$ cat src/rtl/salsa_keystream_ctrl.sv
// Salsa20 keystream sequencer around an external salsa_hash core.
// Define SALSA_KS_PREFETCH_EN for a shadow digest buffer (no inter-block bubble).
module salsa_keystream_ctrl #(
  parameter int HASH_LAT = 1
) (
  input  logic         clk,
  input  logic         rst,
  input  logic         cfg_valid,
  output logic         cfg_ready,
  input  logic [255:0] cfg_key,
  input  logic [63:0]  cfg_nonce,
  input  logic [63:0]  cfg_counter,
  input  logic         stop,
  output logic [255:0] hash_key_out,
  output logic [63:0]  hash_nonce_out,
  output logic [63:0]  hash_counter_out,
  input  logic [511:0] hash_digest_in,
  output logic         ks_valid,
  input  logic         ks_ready,
  output logic [31:0]  ks_data,
  output logic         ks_last,
  output logic         busy,
  output logic         ctr_wrap
);

  typedef enum logic [1:0] {
    IDLE,
    HASH,
    STREAM
  } state_t;

  localparam logic [3:0]  LAT_M1  = 4'(HASH_LAT - 1);
  localparam logic [63:0] CTR_MAX = '1;

  state_t       state;
  state_t       state_nx;
  logic [3:0]   lat_cnt;
  logic [3:0]   idx;
  logic [511:0] blk_q;

  logic accept;
  logic xfer;
  logic last_xfer;
  logic hash_done;
  logic ctr_max;

  assign cfg_ready = (state == IDLE);
  assign busy      = (state != IDLE);
  assign ks_valid  = (state == STREAM);
  assign ks_data   = blk_q[511:480];
  assign ks_last   = ks_valid && (idx == 4'd15);

  assign accept    = cfg_valid && cfg_ready;
  assign xfer      = ks_valid && ks_ready;
  assign last_xfer = xfer && ks_last;
  assign hash_done = (state == HASH) && (lat_cnt == LAT_M1);
  assign ctr_max   = (hash_counter_out == CTR_MAX);

`ifdef SALSA_KS_PREFETCH_EN
  logic [511:0] shadow_q;
  logic         sh_valid;
  logic         pf_busy;
  logic         pf_issued;
  logic [3:0]   pf_cnt;
  logic         swap;
  logic         pf_start;

  assign swap     = last_xfer && !stop && pf_issued && sh_valid;
  assign pf_start = (hash_done && !stop) || swap;
`endif

  always_ff @(posedge clk) begin
    if (rst) begin
      state <= IDLE;
    end else begin
      state <= state_nx;
    end
  end

  always_comb begin
    state_nx = state;
    unique case (state)
      IDLE: begin
        if (cfg_valid) state_nx = HASH;
      end
      HASH: begin
        if (stop) state_nx = IDLE;
        else if (hash_done) state_nx = STREAM;
      end
      STREAM: begin
        if (stop) begin
          state_nx = IDLE;
        end else if (last_xfer) begin
`ifdef SALSA_KS_PREFETCH_EN
          if (!pf_issued) state_nx = IDLE;
          else if (!sh_valid) state_nx = HASH;
`else
          if (ctr_max) state_nx = IDLE;
          else state_nx = HASH;
`endif
        end
      end
      default: state_nx = IDLE;
    endcase
  end

  always_ff @(posedge clk) begin
    if (rst) begin
      hash_key_out     <= '0;
      hash_nonce_out   <= '0;
      hash_counter_out <= '0;
      lat_cnt          <= '0;
      idx              <= '0;
      blk_q            <= '0;
      ctr_wrap         <= 1'b0;
`ifdef SALSA_KS_PREFETCH_EN
      shadow_q  <= '0;
      sh_valid  <= 1'b0;
      pf_busy   <= 1'b0;
      pf_issued <= 1'b0;
      pf_cnt    <= '0;
`endif
    end else begin
      if (accept) begin
        hash_key_out     <= cfg_key;
        hash_nonce_out   <= cfg_nonce;
        hash_counter_out <= cfg_counter;
        ctr_wrap         <= 1'b0;
        lat_cnt          <= '0;
`ifdef SALSA_KS_PREFETCH_EN
        pf_issued <= 1'b0;
`endif
      end
      if (state == HASH && !stop) begin
        lat_cnt <= lat_cnt + 4'd1;
        if (hash_done) begin
          blk_q <= hash_digest_in;
          idx   <= '0;
        end
      end
      if (xfer) begin
        blk_q <= {blk_q[479:0], 32'h0};
        idx   <= idx + 4'd1;
        if (ks_last && !stop) begin
`ifdef SALSA_KS_PREFETCH_EN
          if (!pf_issued) begin
            ctr_wrap <= 1'b1;
          end else if (!sh_valid) begin
            lat_cnt <= '0;
            pf_busy <= 1'b0;
          end
`else
          if (ctr_max) begin
            ctr_wrap <= 1'b1;
          end else begin
            hash_counter_out <= hash_counter_out + 64'd1;
            lat_cnt          <= '0;
          end
`endif
        end
      end
`ifdef SALSA_KS_PREFETCH_EN
      if (pf_busy) begin
        if (pf_cnt == 4'd0) begin
          shadow_q <= hash_digest_in;
          sh_valid <= 1'b1;
          pf_busy  <= 1'b0;
        end else begin
          pf_cnt <= pf_cnt - 4'd1;
        end
      end
      // Each block entering STREAM launches the hash of its successor.
      if (pf_start) begin
        if (!ctr_max) begin
          hash_counter_out <= hash_counter_out + 64'd1;
          pf_busy          <= 1'b1;
          pf_cnt           <= LAT_M1;
          pf_issued        <= 1'b1;
        end else begin
          pf_issued <= 1'b0;
        end
      end
      if (swap) begin
        blk_q    <= shadow_q;
        sh_valid <= 1'b0;
      end
      if (stop && state != IDLE) begin
        sh_valid  <= 1'b0;
        pf_busy   <= 1'b0;
        pf_issued <= 1'b0;
      end
`endif
    end
  end

endmodule

$ cat config.mk
export PLATFORM = ihp-sg13g2
export DESIGN_NAME = salsa_keystream_ctrl
export DESIGN_NICKNAME = d
export VERILOG_FILES = /design/src/rtl/salsa_keystream_ctrl.sv
export SDC_FILE = /design/constraint.sdc
export NUM_CORES = 2
export LEC_CHECK = 0
export BUFFER_PORTS_ARGS = -buffer_cell sg13g2_buf_2
export CAP_MARGIN = 20
export CORE_ASPECT_RATIO = 0.8
export CORE_MARGIN = 24
export CORE_UTILIZATION = 39
export CTS_CLUSTER_SIZE = 7
export DETAILED_ROUTE_END_ITERATION = 8
export MAX_ROUTING_LAYER = Metal4
export SYNTH_ARGS = -nofsm -noshare
export SYNTH_HDL_FRONTEND = slang
export SYNTH_SLANG_ARGS = --single-unit
$ cat constraint.sdc
create_clock -name clk -period 2.2 [get_ports clk]
set_input_delay 0.55 -clock clk [delete_from_list [all_inputs] [get_ports clk]]
set_output_delay 0.55 -clock clk [all_outputs]
set_load 0.05 [all_outputs]
==> impl_metrics.prom <==
# TYPE chip_impl_metric gauge
chip_impl_metric{name="h-tree-depth",unit=""} 5
chip_impl_info{name="rsz0062_at_grt",value="false"} 1
chip_impl_metric{name="first_global_vias",unit=""} 42300
chip_impl_metric{name="preCtsSetupSlack",unit="ns"} 0.146
chip_impl_metric{name="synth_seq_cells",unit=""} 907
chip_impl_metric{name="setup_viol",unit=""} 0
chip_impl_metric{name="ioPinCount",unit=""} 1322
chip_impl_metric{name="io_buffer_count",unit=""} 1321
chip_impl_metric{name="dpl-instance-area",unit="um2"} 94600
chip_impl_metric{name="synth_largest_type_area_fraction",unit="%"} 59.1
chip_impl_metric{name="synthesis.instances",unit=""} 4388
chip_impl_metric{name="yosys_warnings",unit=""} 1
chip_impl_metric{name="wl_metal3",unit="um"} 138000
chip_impl_metric{name="antenna_found_initial",unit=""} 3
chip_impl_metric{name="rows",unit=""} 103
chip_impl_info{name="synth_largest_area_cell",value="sg13g2_dfrbpq_1"} 1
chip_impl_metric{name="avgViaCountPerCell",unit=""} 5.85
chip_impl_info{name="hold_class",value="flip-flop to flip-flop"} 1
chip_impl_metric{name="final_cell_count_no_fill",unit=""} 6963
chip_impl_metric{name="fin_skew",unit="ns"} 0.0214
chip_impl_metric{name="first_pass_grt_wire_length",unit="um"} 364000
chip_impl_metric{name="worst-slew-pin-transition",unit="ns"} 0.357
chip_impl_info{name="worstSetupEndpointType",value="flip-flop"} 1
chip_impl_metric{name="first_pass_iters",unit=""} 5
chip_impl_metric{name="synth_compound_gate_area_share",unit="%"} 19.1
chip_impl_metric{name="yosys.area_share.xor_xnor",unit="%"} 0.464
chip_impl_metric{name="clock-sinks",unit=""} 907
chip_impl_metric{name="hold_viol",unit=""} 0
chip_impl_info{name="run_status",value="finished with violations"} 1
chip_impl_info{name="clockRootBuffer",value="sg13g2_buf_16"} 1
chip_impl_info{name="synth_comb_area_leader",value="compound AO/OA/AOI/OAI gates"} 1
chip_impl_info{name="timing_worst_setup_path_type",value="flip-flop to flip-flop"} 1
chip_impl_metric{name="layout-area-overhead-vs-synth",unit="%"} 36.8
chip_impl_metric{name="clock_slew_at_reported_path_ffs",unit="ns"} 0.02
chip_impl_metric{name="setup_slack",unit="ns"} 0.249
chip_impl_metric{name="post-cts-setup-buffers",unit=""} 0
chip_impl_metric{name="post-dp-hpwl",unit="um"} 228000
chip_impl_metric{name="finish.net_count",unit=""} 7862
chip_impl_metric{name="worst_skew_pair.late_latency",unit="ns"} 0.42
chip_impl_metric{name="yosysSeqAreaShare",unit="%"} 59.1
chip_impl_metric{name="final_instance_area",unit="um2"} 103000
chip_impl_info{name="synth_ff_type",value="sg13g2_dfrbpq_1"} 1
chip_impl_info{name="tritoncts",value="built"} 1
chip_impl_metric{name="max_freq",unit="GHz"} 0.513
chip_impl_metric{name="finalCriticalPeriod",unit="ns"} 1.95
chip_impl_metric{name="die_area",unit="um2"} 237000
chip_impl_metric{name="yosys.cell_types.count",unit=""} 37
chip_impl_metric{name="relSlewSlack",unit="%"} 85.8
chip_impl_metric{name="grt_total_usage",unit="%"} 19.0
chip_impl_metric{name="die_y",unit="um"} 441
chip_impl_metric{name="postRouteWirelength",unit="um"} 266000
chip_impl_metric{name="detailroute.via_count",unit=""} 40700
chip_impl_metric{name="effective_utilization_at_floorplan",unit="%"} 39.4
chip_impl_metric{name="worst_path_required_time",unit="ns"} 2.45
chip_impl_metric{name="finalSetupTns",unit="ns"} 0
chip_impl_metric{name="cts-root-to-sink-buffers",unit=""} 4
chip_impl_metric{name="irDropWorstVdd",unit="V"} 0.0498
chip_impl_metric{name="wl_per_cell",unit="um"} 38.2
chip_impl_info{name="post-synth-top-count-cell",value="sg13g2_nand2_1"} 1
chip_impl_metric{name="gpl.final_weighted_congestion",unit=""} 0.824
chip_impl_metric{name="drt_drc_violations_left",unit=""} 0
chip_impl_metric{name="dr_wl_metal4",unit="um"} 9720
chip_impl_metric{name="critical_path_peak_fanout",unit=""} 7
chip_impl_info{name="violations",value="max-fanout violations"} 1
chip_impl_metric{name="placed_cells_incl_taps",unit=""} 6780
chip_impl_metric{name="drv_fanout",unit=""} 1
chip_impl_metric{name="nFillCells",unit=""} 10800
chip_impl_metric{name="syn_area_per_cell",unit="um2"} 17.1
chip_impl_info{name="crit_path_launch_type",value="flip-flop"} 1
chip_impl_metric{name="wirelength_metal2",unit="um"} 118000
chip_impl_metric{name="area_occupied_by_registers",unit="um2"} 44400
chip_impl_metric{name="muxShareOfSynthArea",unit="%"} 0.435
chip_impl_metric{name="grt_max_degree",unit=""} 17
chip_impl_metric{name="nWellTaps",unit=""} 0
chip_impl_metric{name="yosys.area_share.simple",unit="%"} 15.0
chip_impl_metric{name="die_x",unit="um"} 539
chip_impl_metric{name="drive_above_1_share",unit="%"} 23.1
chip_impl_metric{name="slew_violations",unit=""} 0
chip_impl_info{name="synth_top_cells_by_count",value="sg13g2_nand2_1, sg13g2_dfrbpq_1, sg13g2_a21oi_1, sg13g2_a22oi_1, sg13g2_buf_1"} 1
chip_impl_metric{name="post_synthesis_instance_area",unit="um2"} 75200
chip_impl_metric{name="globalRoute.totalOverflow",unit=""} 0
chip_impl_metric{name="detail-route-antenna-nets",unit=""} 0
chip_impl_metric{name="power.static_leakage",unit="nW"} 6100
chip_impl_metric{name="finalCritPeriodShare",unit="%"} 88.7
chip_impl_metric{name="power.density_cell_area",unit="nW/um2"} 449
chip_impl_metric{name="multi_input_comb_area",unit="um2"} 26400
chip_impl_metric{name="core-area",unit="um2"} 191000
chip_impl_metric{name="cp.arrival",unit="ns"} 2.20
chip_impl_metric{name="total_power",unit="mW"} 46.1
chip_impl_metric{name="maxCapViolCount",unit=""} 0
chip_impl_info{name="ys_top_cells_by_area",value="sg13g2_dfrbpq_1, sg13g2_nand2_1, sg13g2_a21oi_1"} 1
chip_impl_metric{name="cts-buffers-inserted",unit=""} 179
chip_impl_metric{name="drt_iter0_markers",unit=""} 2535
-- critical path, cell delays in order, from the launching register on --
cell,delay (ns)
sg13g2_dfrbpq_1,0.24
sg13g2_nand4_1,0.33
sg13g2_nor4_2,0.19
sg13g2_buf_2,0.17
sg13g2_nand4_1,0.16
sg13g2_o21ai_1,0.21
sg13g2_buf_8,0.14
sg13g2_buf_1,0.10
sg13g2_o21ai_1,0.06
sg13g2_a221oi_1,0.19
-- final timing paths --
| check | startpoint | endpoint | slack, ns | cells after the start |
|---|---|---|---|---|
| max | hash_counter_out[3] | hash_counter_out[0] | 0.25 | 9 |
| min | hash_key_out[142] | hash_key_out[142] | 0.29 | 2 |
| max reg2reg | hash_counter_out[3] | hash_counter_out[0] | 0.25 | 9 |
| min reg2reg | hash_key_out[142] | hash_key_out[142] | 0.29 | 2 |
-- metal layers --
| metal | share of wire (%) | global-route usage [%] |
|---|---|---|
| Metal2 | 44 | 28.9 |
| Metal3 | 52 | 26.1 |
| Metal4 | 3.7 | 0.430 |
| Metal5 | 0 | - |
-- stage by stage --
stage	hold slack (ns)	utilization, %
6_report	0.293	53.8
5_1_grt	0.116	53.8
4_1_cts	0.126	53.8
3_5_place_dp	0.288	49.5
3_3_place_gp	0.285	49.5
2_1_floorplan	0.276	-
-- registers in the layout, summed over array words and instances (netlist names) --
name and flops:
blk_q 512, idx 4, hash_nonce_out 64, lat_cnt 4, hash_counter_out 64, ctr_wrap 1
hash_key_out 256, state 2
-- cell usage in the layout, fill, tap and decap left out, types with 30 or more instances in the layout --
| cell type | n |
|---|---|
| sg13g2_nand2_1 | 1231 |
| sg13g2_buf_2 | 1374 |
| sg13g2_tiehi | 907 |
| sg13g2_a21oi_1 | 880 |
| sg13g2_nand4_1 | 30 |
| sg13g2_nand3_1 | 39 |
| sg13g2_buf_16 | 181 |
| sg13g2_buf_1 | 555 |
| sg13g2_inv_1 | 31 |
| sg13g2_o21ai_1 | 47 |
| sg13g2_dfrbpq_1 | 907 |
| sg13g2_a22oi_1 | 515 |
| sg13g2_nor2_1 | 54 |
-- power breakdown --
part / switching, mW / internal [mW]
Sequential: 0.440 / 23.6
Combinational: 3.01 / 1.41
Clock: 5.67 / 12.0
Total: 9.13 / 37.0
-- cells by family (layout without fill, tap and decap cells) --
kind of cell    Yosys count  count (layout)
compound gates         1467            1467
xor+xnor                 24              24
buf+inv                 503            2171
flops                   907             907
mux                      18              18
other cells               1             908
simple gates           1468            1468
-- layout make-up --
| type | instances | share of cell area, % |
|---|---|---|
| multi-input combinational | 2977 | 25.6 |
| inverter | 31 | 0.164 |
| sequential | 907 | 43.2 |
| timing repair buffer | 1958 | 16.6 |
| tie | 907 | 6.40 |
| clock buffer | 182 | 8.01 |
| antenna | 1 | 0.00529 |
-- what timing repair did --
action | 4_1_cts | 5_1_grt
resized for setup | 0 | 1
hold buffers | 0 | 0
setup endpoints to repair | 0 | 1
Power figures use the tool's default switching activity.
